## src/rtl/uart_pkg.sv

```systemverilog
// Shared definitions for the parametrised UART receiver.
//   state_t   : receiver FSM encoding (3 bits)
//   PAR_EVEN / PAR_ODD : parity-mode values for the PARITY_ODD parameter
//   clog2     : ceiling log2, usable in constant expressions
package uart_pkg;

  typedef enum logic [2:0] {
    IDLE      = 3'd0,
    START     = 3'd1,
    DATA      = 3'd2,
    PARITY    = 3'd3,
    STOP      = 3'd4,
    DONE      = 3'd5,
    WAIT_HIGH = 3'd6
  } state_t;

  localparam int PAR_EVEN = 0;
  localparam int PAR_ODD  = 1;

  function automatic int clog2(input int value);
    int r;
    r = 0;
    while ((1 << r) < value) r++;
    return r;
  endfunction

endpackage

```

## src/rtl/uart_rx_sync.sv

```systemverilog
// Two-flop synchroniser for the asynchronous serial line.
//   clk     : system clock
//   reset   : synchronous, active-high; both flops reset to 1 (line idle)
//   rx      : asynchronous serial input
//   rx_sync : synchronised copy of rx, two clk cycles late
module uart_rx_sync (
  input  logic clk,
  input  logic reset,
  input  logic rx,
  output logic rx_sync
);

  logic meta;

  always_ff @(posedge clk) begin
    if (reset) begin
      meta    <= 1'b1;
      rx_sync <= 1'b1;
    end else begin
      meta    <= rx;
      rx_sync <= meta;
    end
  end

endmodule

```

## src/rtl/uart_rx_param.sv

```systemverilog
// Parametrised UART receiver: synchroniser, control FSM and datapath.
// Samples each bit at mid-bit and delivers a frame as a one-cycle rx_valid
// strobe together with framing and parity error flags.
//
// Optional feature macro: UART_RX_PARITY_EN (adds a parity bit after the data).
//
// Ports:
//   clk        : system clock
//   reset      : synchronous, active-high, legal mid-frame
//   rx         : asynchronous serial line, idle high
//   rx_byte    : received data, held until the next frame completes
//   rx_valid   : one-cycle strobe, frame complete
//   frame_err  : a stop-bit sample was 0 (qualified by rx_valid)
//   parity_err : parity mismatch (qualified by rx_valid; 0 without parity)
//   busy       : FSM not in IDLE
//
// Handshake: rx_valid is a pure strobe with no back-pressure; rx_byte,
// frame_err and parity_err change only in the cycle rx_valid is high and
// hold until the next strobe.
module uart_rx_param
  import uart_pkg::*;
#(
  parameter int CLKS_PER_BIT = 16,
  parameter int DATA_BITS    = 8,
  parameter int STOP_BITS    = 1,
  parameter int PARITY_ODD   = 0
) (
  input  logic                 clk,
  input  logic                 reset,
  input  logic                 rx,
  output logic [DATA_BITS-1:0] rx_byte,
  output logic                 rx_valid,
  output logic                 frame_err,
  output logic                 parity_err,
  output logic                 busy
);

  localparam int HALF = (CLKS_PER_BIT - 1) / 2;
  localparam int CW   = clog2(CLKS_PER_BIT);
  localparam int IW   = clog2(DATA_BITS + 1);

  if (CLKS_PER_BIT < 4 || DATA_BITS < 5 || DATA_BITS > 9 ||
      STOP_BITS < 1 || STOP_BITS > 2 ||
      (PARITY_ODD != PAR_EVEN && PARITY_ODD != PAR_ODD)) begin : g_bad_params
    $error("uart_rx_param: illegal parameter set");
  end

  logic rx_sync;

  uart_rx_sync u_sync (
    .clk     (clk),
    .reset   (reset),
    .rx      (rx),
    .rx_sync (rx_sync)
  );

  state_t               state, state_next;
  logic [CW-1:0]        clk_cnt, clk_cnt_next;
  logic [IW-1:0]        bit_idx, bit_idx_next;
  logic [DATA_BITS-1:0] shreg, shreg_next;
  logic                 ferr, ferr_next;
  logic [DATA_BITS-1:0] rx_byte_next;
  logic                 rx_valid_next;
  logic                 frame_err_next;
  logic                 bit_tick;

`ifdef UART_RX_PARITY_EN
  logic perr, perr_next;
  logic parity_err_next;
`endif

  assign bit_tick = (clk_cnt == CW'(CLKS_PER_BIT - 1));
  assign busy     = (state != IDLE);

  always_ff @(posedge clk) begin
    if (reset) begin
      state     <= IDLE;
      clk_cnt   <= '0;
      bit_idx   <= '0;
      shreg     <= '0;
      ferr      <= 1'b0;
      rx_byte   <= '0;
      rx_valid  <= 1'b0;
      frame_err <= 1'b0;
    end else begin
      state     <= state_next;
      clk_cnt   <= clk_cnt_next;
      bit_idx   <= bit_idx_next;
      shreg     <= shreg_next;
      ferr      <= ferr_next;
      rx_byte   <= rx_byte_next;
      rx_valid  <= rx_valid_next;
      frame_err <= frame_err_next;
    end
  end

`ifdef UART_RX_PARITY_EN
  always_ff @(posedge clk) begin
    if (reset) begin
      perr       <= 1'b0;
      parity_err <= 1'b0;
    end else begin
      perr       <= perr_next;
      parity_err <= parity_err_next;
    end
  end
`else
  assign parity_err = 1'b0;
`endif

  always_comb begin
    state_next     = state;
    clk_cnt_next   = clk_cnt;
    bit_idx_next   = bit_idx;
    shreg_next     = shreg;
    ferr_next      = ferr;
    rx_byte_next   = rx_byte;
    rx_valid_next  = 1'b0;
    frame_err_next = frame_err;
`ifdef UART_RX_PARITY_EN
    perr_next       = perr;
    parity_err_next = parity_err;
`endif

    case (state)
      IDLE: begin
        if (!rx_sync) begin
          state_next   = START;
          clk_cnt_next = '0;
        end
      end

      START: begin
        if (clk_cnt == CW'(HALF)) begin
          if (!rx_sync) begin
            state_next   = DATA;
            clk_cnt_next = '0;
            bit_idx_next = '0;
            ferr_next    = 1'b0;
`ifdef UART_RX_PARITY_EN
            perr_next    = 1'b0;
`endif
          end else begin
            // Start bit did not survive to mid-bit: treat as a glitch.
            state_next = IDLE;
          end
        end else begin
          clk_cnt_next = clk_cnt + CW'(1);
        end
      end

      DATA: begin
        if (bit_tick) begin
          clk_cnt_next = '0;
          // LSB arrives first, so shifting in at the MSB leaves it at bit 0.
          shreg_next   = {rx_sync, shreg[DATA_BITS-1:1]};
          bit_idx_next = bit_idx + IW'(1);
          if (bit_idx == IW'(DATA_BITS - 1)) begin
            bit_idx_next = '0;
`ifdef UART_RX_PARITY_EN
            state_next   = PARITY;
`else
            state_next   = STOP;
`endif
          end
        end else begin
          clk_cnt_next = clk_cnt + CW'(1);
        end
      end

`ifdef UART_RX_PARITY_EN
      PARITY: begin
        if (bit_tick) begin
          clk_cnt_next = '0;
          perr_next    = ((^shreg) ^ rx_sync) != PARITY_ODD[0];
          state_next   = STOP;
        end else begin
          clk_cnt_next = clk_cnt + CW'(1);
        end
      end
`endif

      STOP: begin
        if (bit_tick) begin
          clk_cnt_next = '0;
          bit_idx_next = bit_idx + IW'(1);
          if (!rx_sync) ferr_next = 1'b1;
          if (bit_idx == IW'(STOP_BITS - 1)) begin
            // Outputs are loaded on entry to DONE so that rx_valid and the
            // new data/error values are visible during the DONE cycle.
            state_next     = DONE;
            rx_valid_next  = 1'b1;
            rx_byte_next   = shreg;
            frame_err_next = ferr | ~rx_sync;
`ifdef UART_RX_PARITY_EN
            parity_err_next = perr;
`endif
          end
        end else begin
          clk_cnt_next = clk_cnt + CW'(1);
        end
      end

      DONE: begin
        // A frame error usually means a break; wait for the line to go high
        // so a stuck-low line yields a single errored frame.
        state_next   = ferr ? WAIT_HIGH : IDLE;
        bit_idx_next = '0;
      end

      WAIT_HIGH: begin
        if (rx_sync) state_next = IDLE;
      end

      default: state_next = IDLE;
    endcase
  end

endmodule

```

## config.mk

```make
export PLATFORM = ihp-sg13g2
export DESIGN_NAME = uart_rx_param
export DESIGN_NICKNAME = d
export VERILOG_FILES = /design/src/rtl/uart_pkg.sv /design/src/rtl/uart_rx_sync.sv /design/src/rtl/uart_rx_param.sv
export SDC_FILE = /design/constraint.sdc
export NUM_CORES = 1
export LEC_CHECK = 0
export ABC_AREA = 0
export BUFFER_PORTS_ARGS = -buffer_cell sg13g2_buf_2
export CORE_ASPECT_RATIO = 0.9
export CORE_MARGIN = 20
export CORE_UTILIZATION = 55
export CTS_BUF_LIST = sg13g2_buf_8
export DETAILED_ROUTE_END_ITERATION = 12
export GPL_ROUTABILITY_DRIVEN = 0
export PLACE_DENSITY = 0.76
export RECOVER_POWER = 25
export SYNTH_ARGS = -nofsm -noshare
export SYNTH_HDL_FRONTEND = slang
export SYNTH_SLANG_ARGS = --single-unit
export TNS_END_PERCENT = 100
```

## constraint.sdc

```tcl
create_clock -name clk -period 1.4 [get_ports clk]
set_input_delay 0.35 -clock clk [delete_from_list [all_inputs] [get_ports clk]]
set_output_delay 0.35 -clock clk [all_outputs]
set_load 0.05 [all_outputs]
```

==> results of run 1 <==
==> power by group through the flow <==
stage	clock (mW)	sequential [mW]	combinational [mW]
6_report	0.719	1.33	0.361
4_1_cts	0.738	1.33	0.354
5_1_grt	0.769	1.34	0.400
3_5_place_dp	0	1.34	0.352
3_3_place_gp	0	1.34	0.335
2_1_floorplan	0	1.32	0.309
==> how the worst max path moves through the flow <==
stage / startpoint / to / slack, ns / depth (start not counted)
after floorplan: clk_cnt[3] / bit_idx[2] / 0.15 / 6
after global placement: clk_cnt[0] / bit_idx[2] / 0.20 / 5
after detailed placement: clk_cnt[0] / rx_byte[3] / 0.12 / 6
after CTS: state[0] / busy / 0.05 / 4
after global routing: state[2] / clk_cnt[0] / 0.05 / 5
final: state[0] / busy / 0.15 / 4
==> synthesized netlist by cell type (all sizes together) (4+ instances only) <==
cell type	count
nor2	15
nand2	41
nand3	4
inv	4
dfrbpq	32
o21ai	12
nor3	9
nor4	4
a21oi	30
nand2b	7
buf	13
==> metal layers <==
layer	share of wire, %	routed length (um)
Metal5	0.15	8
Metal4	4.8	258
Metal3	44	2387
Metal2	51	2726
==> stage by stage <==
step           std cells  util, %  worst slack (ns)  cell area (um^2)
2_1_floorplan        231        -            0.1482              3333
3_3_place_gp         248    63.82            0.2044              3418
3_5_place_dp         248    63.82            0.1235              3418
4_1_cts              257    67.78           0.05042              3631
5_1_grt              259    68.02           0.04655              3643
6_report             259    68.02            0.1525              3643
==> placed cells by master (no fill, tap or decap) <==
master and n:
inv_1 4, or4_1 1, o21ai_1 12, nand4_1 1
and4_1 1, a22oi_1 2, buf_8 9, or2_1 3
nand2b_2 1, nor2_1 15, nand2b_1 6, nand2_1 41
buf_2 5, a21oi_1 30, nor3_2 3, xor2_1 2
tiehi 32, a221oi_1 2, buf_1 27, a21o_1 2
tielo 1, nor4_1 4, nand3_1 4, buf_4 1
and3_1 1, or3_1 1, nor2b_1 3, or3_2 1
nand3b_1 2, dfrbpq_1 32, xnor2_1 1, and2_1 3
nor3_1 6
==> layout make-up <==
type	count	area (um^2)	area share [%]
clock buffer	9	212.3	5.827
multi-input combinational	148	1346	36.95
sequential	32	1568	43.03
tie	33	239.5	6.574
inverter	4	21.77	0.5976
timing repair buffer	33	255.8	7.022
==> flip-flops by register name, summed over array words and instances, names as in the netlist <==
signal / cells
rx_byte: 8
shreg: 8
bit_idx: 4
clk_cnt: 4
state: 3
ferr: 1
frame_err: 1
rx_valid: 1
u_sync.meta: 1
u_sync.rx_sync: 1
==> repair_timing <==
item,in CTS,in global routing
setup buffers,0,2
setup endpoints to repair,0,6
resized for setup,0,1
==> cells by family after synthesis <==
group / count (synthesis)
other cells: 2
simple gates: 97
buf+inv: 18
compound gates: 48
xor+xnor: 3
flops: 32
==> impl_results.md, run 1 <==
- IO Port Bufs: 13
- H-tree levels: 3
- Ports: 15
- Max-slew headroom: 87.74%
- Top cell type's share of synthesized area: approximately 50%
- Max FO, Critical Path: 7
- Drt drc: 0
- Initial antenna violation count: 0
- Die height: 111.3 um
- Max Root-Sink Buffers: 2
- Largest family of logic cells by synthesized area: simple AND/OR/NAND/NOR gates
- Critical path class: register to primary output
- Syn Area/Cell: roughly 16 um^2
- Diodes inserted: 0
- Compound-Gate Fraction of Synth Area: between 10% and 20%
- Die Width: around 120 um
- Row Count: 18
- Final setup fails: 0
- Cell family with most CP delay: buffers and inverters
- Combinational group share of total power: roughly 15%
- Post-synth top area cell: dfrbpq_1
- End of the worst hold path: u_sync.rx_sync
- Vias in the first global route: 1509
- CTS buffer count: 9
- Post-Syn Instances: 200
- Total grt overflow: 0
- Final ANT Viol Nets: 0
- Slowest cell on the critical path: dfrbpq_1
- GRT Util Overall: 6.183%
- Post-synthesis xor/xnor area fraction: under 10%
- First-pass GRT wire length: 8913 um
- Worst reg-to-reg setup slack: roughly 0.16 ns
- Status: completed
- Fin. Hold Viols: 0
- Share of layout cells above drive strength 1: 7.722%
- CTS tree: done
- Clock sinks: 32
- Metal2 Track Usage GR: about 16%
- DR vias/cell: a little under 6
- Worst setup EP type: primary output
- Max cap viols: 0
- Clock Skew: about 0.0038 ns
- Largest net degree at the start of global routing: 9
- Drt first pass iters: 4
- Die area: 0.01327 mm^2
- NetSw: 0.5241 mW
- Avg WL per Cell: between 20 and 25 um
- Period utilisation layout: between 80 and 90%
- Worst-margin pin slew: 0.3074 ns
- GRT Metal3 Usage: under 10%
- Reg2reg end: shreg[4]
- Root buffer cell: buf_8
- Critical R2R Launch: state[1]
- Core Area: 0.005356 mm^2
- Worst Hold Class: register to register
- Worst-skew pair later-pin latency: 0.17 ns
- Vias post-DR: 1512
- CP cell instances: buf_2 -> nor3_2 -> inv_1 -> buf_2
- Power per cell area: 662.6 mW/mm^2
- CP arrival: approximately 0.90 ns
- Tap cells: 0
- Clock Power Share: 29.8%
- Switching Share: 21.71%
- CP max stage delay: around 0.22 ns
- R2r worst-path depth: 6
- Hold Buf Count CTS: 0
- Primary FF master, synth: dfrbpq_1
- Top Usage Layer GRT: Metal2
- Sequential power share: 55.3%
- Hold path depth: 1
- Area Growth Syn to Fin: 17.22%
- Nets: 264
- Lkg Pwr: 119.4 nW
- Metal4 Use GR: 0%
- Maximum vdd drop: 7271 uV
- Clock transition at path regs: about 0.030 ns
- TNS Setup: 0 ns
- Synth Register Bits: 32
- WP buf/inv: 3
- Synthesized cell area: a little over 0.003 mm^2
- Share of the yosys chip area belonging to registers: between 50 and 60%
- Hold path start: u_sync.meta
- Most area-consuming cells after synthesis: dfrbpq_1 (50%), nand2_1 (9.6%), a21oi_1 (8.8%)
- DP HPWL: 4051 um
- Worst setup SP type: register
- # fillers: 287
- Design Power: 2.414 mW
- Max-fanout violation count: 0
- Initial core utilization: 58.03%
- CP required: 1.05 ns
- Routed Wire Length: ~5400 um
- Int Pwr: between 1.5 and 2 mW
- Starting DRT DRC Count: ~140
- RSZ-0062 raised after global routing: false
- Post-synthesis simple-gate area fraction: 26.97%
- F_max: approximately 0.8 GHz
- Fin crit period: roughly 1.2 ns
- Slew Viols, Final: 0
- Count of cell types in the netlist: 33
- Mux cell area share after synthesis: 0%
- Warnings from Yosys: 1
- Hold WS: 0.2846 ns
- Crit-path most repeated cell: buf_2
(Power assumes the default switching activity.)
==> run 2, diff against run 1 <==
CORE_MARGIN = default   (was 20)
CORE_UTILIZATION = 60   (was 55)
PLACE_DENSITY = 0.82   (was 0.76)
==> run 2 against run 1 <==
Maximum frequency up 0.52%. Combinational power is 3% lower. Die area decreased by 14%. Clock skew fell by 0.00095 ns. Critical path depth grew 2. Sequential share of layout area up 0.39 points. Global-route usage increased by 0.66 points. Register-to-register slack barely moved. First-iteration DRC count rose by 22%. Total power shrank 0.92%. Routed wire length down 4.4%. Final cell count decreased by 1.5%. Critical path type is now register to register. Largest power group unchanged. Highest routed layer is now Metal4.
==> impl_results.md, run 2 (synthesis results as in run 1) <==
- Design Power: 2.392 mW (-0.92%)
- CP max stage delay: 0.25 ns (+0.03 ns)
- Max Root-Sink Buffers: 2 (unchanged)
- Avg WL per Cell: 20.18 um (-2.9%)
- Die Width: 110.9 um (-7.0%)
- Maximum vdd drop: 4971 uV (-32%)
- Hold path depth: 2 (+1)
- Routed Wire Length: 5145 um (-4.4%)
- Starting DRT DRC Count: 166 (+22%)
- Sequential power share: 55.6% (+0.3 points)
- Critical path class: register to register
- Reg2reg end: rx_byte[4]
- CP startpoint: state[2]
- Hold Buf Count CTS: 0 (unchanged)
- Critical path endpoint: rx_byte[4]
- Metal3 routed WL: 2209 um (-7.5%)
- Status: completed
- Initial antenna violation count: 0 (unchanged)
- Clock sinks: 32 (unchanged)
- R2r worst-path depth: 6 (unchanged)
- Fin crit period: 1.241 ns (-0.006424 ns)
- CTS buffer count: 9 (unchanged)
- Tap cells: 0 (unchanged)
- Ports: 15 (unchanged)
- Metal4 wire length: 255 um (-1.2%)
- Combinational group share of total power: 14.7% (-0.3 points)
- Area Growth Syn to Fin: 16.17%
- Int Pwr: 1.886 mW (-0.23%)
- Drt drc: 0 (unchanged)
- CP arrival: 1.28 ns (+0.38 ns)
- CP required: 1.44 ns (+0.39 ns)
- Lkg Pwr: 91.95 nW (-23%)
- Final ANT Viol Nets: 0 (unchanged)
- Commonest non-fill, non-tap cells in the layout: nand2_1 (41), dfrbpq_1 (32), tiehi (32)
- NetSw: 0.5064 mW (-3.4%)
- Commonest non-fill, non-tap cell in the layout: nand2_1
- Row Count: 17 (-1)
- Max-slew headroom: 87.81% (about the same)
- Clock transition at path regs: 0.02 ns (about the same)
- DP HPWL: 3737 um (-7.7%)
- CTS tree: done
- Worst Hold Class: register to register
- Largest net degree at the start of global routing: 9 (unchanged)
- Die height: 103.3 um (-7.2%)
- Worst setup EP type: register
- WP buf/inv: 1 (-2)
- CP cell instances: nand2b_1 -> nor2_1 -> and3_1 -> buf_1 -> nand2_1 -> a21oi_1
- Fin. Hold Viols: 0 (unchanged)
- Clock Skew: 0.002872 ns (-0.0009524 ns)
- Switching Share: 21.17% (-0.54 points)
- H-tree levels: 3 (unchanged)
- Share of layout cells above drive strength 1: 7.451% (-0.27 points)
- Worst reg-to-reg setup slack: 0.16 ns (about the same)
- Metal2 wire length: 2680 um (-1.7%)
- Root buffer cell: buf_8
- Max-fanout violation count: 0 (unchanged)
- Slew Viols, Final: 0 (unchanged)
- Final setup fails: 0 (unchanged)
- Period utilisation layout: 88.65% (-0.46 points)
- Diodes inserted: 0 (unchanged)
- Total grt overflow: 0 (unchanged)
- Cell family with most CP delay: simple AND/OR/NAND/NOR gates
- Die area: 0.01145 mm^2 (-14%)
- GRT Util Overall: 6.846% (+0.66 points)
- IO Port Bufs: 13 (unchanged)
- Critical R2R Launch: state[2]
- Top flop regs: rx_byte: 8 flops, shreg: 8 flops
- Worst-margin pin slew: 0.3058 ns (-0.001653 ns)
- F_max: 0.8057 GHz (+0.52%)
- Drt first pass iters: 4 (unchanged)
- Clock Power Share: 29.7% (about the same)
- DR vias/cell: 5.792 (-0.78%)
- Max cap viols: 0 (unchanged)
- Worst-skew pair later-pin latency: 0.17 ns (about the same)
- Worst setup SP type: register
- Slowest cell on the critical path: dfrbpq_1
- Max FO, Critical Path: 8 (+1)
- Levels on crit path: 6 (+2)
- Power per cell area: 662.5 mW/mm^2 (about the same)
- Vias in the first global route: 1516 (+0.46%)
- Nets: 260 (-1.5%)
- Final Util: 74.56% (+6.5 points)
- Vias post-DR: 1477 (-2.3%)
- Initial core utilization: 64.18% (+6.2 points)
- Core Area: 0.004843 mm^2 (-9.6%)
- First-pass GRT wire length: 8596 um (-3.6%)
## run 2: area by class of cell
class                           count  area [um^2]
Inverter                            4        21.77
Fill cell                         237         1232
Clock buffer                        9        212.3
Sequential cell                    32         1568
Timing Repair Buffer               29        219.5
Tie cell                           33        239.5
Multi-Input combinational cell    148         1350
## run 2: timing repair
item | CTS | global route
endpoints found under the hold margin | 0 | 0
endpoints found under the setup margin | 0 | 1
resized for setup | 0 | 1
setup buffers | 0 | 0
## run 2: metrics by stage
stage           TNS, ns  hold WS [ns]  instances  setup WS [ns]  area, um^2
2_1_floorplan         0        0.2665        231         0.1482        3333
3_3_place_gp          0        0.2757        246         0.2278        3404
3_5_place_dp          0        0.2850        246         0.1549        3404
4_1_cts               0        0.2922        255         0.1360        3616
5_1_grt        -0.01377        0.3006        255       -0.01377        3611
6_report              0        0.2861        255         0.1589        3611
## run 2: worst reg2reg max path: stages (launching register included)
cell and delay, ns:
dfrbpq_1 0.25, nand2b_1 0.15, nor2_1 0.19, and3_1 0.18, buf_1 0.17, nand2_1 0.09, a21oi_1 0.09
## run 2: power groups by stage
| stage | Clock, mW | Sequential (mW) | Combinational, mW |
|---|---|---|---|
| 2_1_floorplan | 0 | 1.32 | 0.309 |
| 3_3_place_gp | 0 | 1.34 | 0.328 |
| 3_5_place_dp | 0 | 1.34 | 0.343 |
| 4_1_cts | 0.723 | 1.33 | 0.343 |
| 5_1_grt | 0.770 | 1.33 | 0.396 |
| 6_report | 0.711 | 1.33 | 0.351 |
## run 2: worst min path at each step
stage,startpoint,endpoint
floorplan,u_sync.meta,u_sync.rx_sync
global placement,u_sync.meta,u_sync.rx_sync
detailed placement,rx_byte[0],rx_byte[0]
CTS,rx_byte[0],rx_byte[0]
global route,u_sync.meta,u_sync.rx_sync
finish,rx_byte[0],rx_byte[0]
## run 2: per-layer routing
layer	up-vias	track usage, %	share of wire, %
Metal5	-	0	0
Metal4	0	0	5.0
Metal3	54	10.77	43
Metal2	646	17.45	52
Metal1	777	-	-
==> run 3, diff against run 2 <==
CORE_MARGIN = 20   (was default)
==> run 3 against run 2 <==
Critical endpoint is now rx_byte[5]. Clock skew fell by 0.0010 ns. Maximum frequency decreased by 0.46%. Largest power group unchanged. Worst hold slack got worse by 0.0024 ns. Final area increased by 0.10%. Largest cell class unchanged.
==> impl_results.md, run 3 (synthesis results as in run 1) <==
- Design Power: 2.409 mW (+0.70%)
- First-pass GRT wire length: 8323 um (-3.2%)
- CTS buffer count: 9 (unchanged)
- Top Usage Layer GRT: Metal2
- Fin crit period: 1.247 ns (+0.005789 ns)
- Max cap viols: 0 (unchanged)
- Die area: 0.01255 mm^2 (+9.6%)
- Top flop regs: rx_byte: 8 flops, shreg: 8 flops
- Core Area: 0.004843 mm^2 (unchanged)
- Root buffer cell: buf_8
- Worst setup EP type: register
- Drt first pass iters: 4 (unchanged)
- Hold path start: u_sync.meta
- Worst Hold Class: register to register
- Final Util: 74.63% (+0.075 points)
- Critical path class: register to register
- Vias in the first global route: 1357 (-10%)
- R2r worst-path depth: 5 (-1)
- TNS Setup: 0 ns (unchanged)
- GRT Metal3 Usage: 8.977% (-1.8 points)
- Row Count: 17 (unchanged)
- Initial core utilization: 64.18% (unchanged)
- Final ANT Viol Nets: 0 (unchanged)
- Post-CTS sizing: 0 (unchanged)
- Vias post-DR: 1520 (+2.9%)
- Ports: 15 (unchanged)
- Worst setup SP type: register
- Max Root-Sink Buffers: 2 (unchanged)
- Final instance area: 0.003614 mm^2 (+0.10%)
- Diodes inserted: 0 (unchanged)
- Commonest non-fill, non-tap cells in the layout: nand2_1 (41), dfrbpq_1 (32), tiehi (32)
- Initial antenna violation count: 0 (unchanged)
- Commonest non-fill, non-tap cell in the layout: nand2_1
- Final setup fails: 0 (unchanged)
- Slew Viols, Final: 0 (unchanged)
- RSZ-0062 raised after global routing: false
- Nets: 262 (+0.77%)
- Max FO, Critical Path: 8 (unchanged)
- Total grt overflow: 0 (unchanged)
- Status: completed
- GRT Util Overall: 5.923% (-0.92 points)
- Worst-skew pair later-pin latency: 0.17 ns (about the same)
- Worst reg-to-reg setup slack: 0.15 ns (about the same)
- Tap cells: 0 (unchanged)
- IO Port Bufs: 13 (unchanged)
- Avg WL per Cell: 20.06 um (-0.59%)
- Area Growth Syn to Fin: 16.29%
- H-tree levels: 3 (unchanged)
- Starting DRT DRC Count: 142 (-14%)
- Period utilisation layout: 89.06% (+0.41 points)
- CP required: 1.43 ns (about the same)
- Worst-margin pin slew: 0.3505 ns (+0.04472 ns)
- Maximum vdd drop: 14970 uV (+200%)
- Metal2 Track Usage GR: 15.55% (-1.9 points)
- Die height: 108.3 um (+4.8%)
- Critical R2R Launch: bit_idx[0]
- Die Width: 115.9 um (+4.5%)
- Clock Skew: 0.001827 ns (-0.001045 ns)
- Share of layout cells above drive strength 1: 7.004% (-0.45 points)
- DR vias/cell: 5.914 (+2.1%)
- Fin. Hold Viols: 0 (unchanged)
- Reg2reg end: rx_byte[5]
- End of the worst hold path: u_sync.rx_sync
- Lkg Pwr: 93.58 nW (+1.8%)
- Drt drc: 0 (unchanged)
- Power per cell area: 666.4 mW/mm^2 (+0.60%)
- Max-fanout violation count: 0 (unchanged)
- DP Area: 0.003418 mm^2 (+0.43%)
- Setup bufs post-CTS: 0 (unchanged)
- DP HPWL: 3865 um (+3.4%)
- Largest net degree at the start of global routing: 9 (unchanged)
- Max-slew headroom: 86.02% (-1.8 points)
- Hold Buf Count CTS: 0 (unchanged)
- Hold path depth: 1 (-1)
- F_max: 0.8020 GHz (-0.46%)
- Clock transition at path regs: 0.02 ns (about the same)
- # fillers: 225 (-5.1%)
- CTS tree: done
- CP arrival: 1.28 ns (about the same)
- Metal4 Use GR: 0% (unchanged)
- Routed Wire Length: 5155 um (+0.19%)
- Clock sinks: 32 (unchanged)
[run 3: cell types whose count changed in the layout (fill, tap and decap cells not counted), sizes merged]
cell  delta
buf      +2
[run 3: critical path, stage by stage, from the launching register on]
cell      delay [ns]
dfrbpq_1        0.22
nor4_1          0.34
and3_1          0.21
buf_1           0.17
nand2_1         0.09
a21oi_1         0.09
[run 3: metrics by stage]
step           setup WS (ns)  hold WS, ns  cells
6_report              0.1531       0.2837    257
5_1_grt              0.01781       0.2959    257
4_1_cts               0.1518       0.2855    257
3_5_place_dp          0.1753       0.2765    248
3_3_place_gp          0.2219       0.2741    248
2_1_floorplan         0.1482       0.2665    231
[run 3: power breakdown]
part | internal (mW) | switching, mW
Clock | 0.470 | 0.239
Combinational | 0.128 | 0.241
Sequential | 1.29 | 0.0400
[run 3: worst max-delay path by stage]
stage                    start    endpoint  slack (ns)  cells past startpoint
floorplan           clk_cnt[3]  bit_idx[2]        0.15                      6
global placement    bit_idx[0]  rx_byte[3]        0.22                      5
detailed placement  bit_idx[0]  rx_byte[2]        0.18                      5
CTS                 bit_idx[0]  rx_byte[5]        0.15                      5
global route        bit_idx[0]  rx_byte[5]        0.02                      5
finish              bit_idx[0]  rx_byte[5]        0.15                      5
[run 3: layout make-up]
cell class / count / area (um^2) / share of cell area, %
Sequential cell: 32 / 1568 / 43.37
Multi-Input combinational cell: 148 / 1339 / 37.05
Tie cell: 33 / 239.5 / 6.627
Timing Repair Buffer: 31 / 234.1 / 6.476
Clock buffer: 9 / 212.3 / 5.874
Inverter: 4 / 21.77 / 0.6024
[run 3: metal layers]
layer   routed length (um)  share of wire, %  vias to the layer above
Metal1                   -                 -                      785
Metal2                2645                51                      670
Metal3                2210                43                       65
Metal4                 298               5.8                        0
Metal5                   0                 0                        -
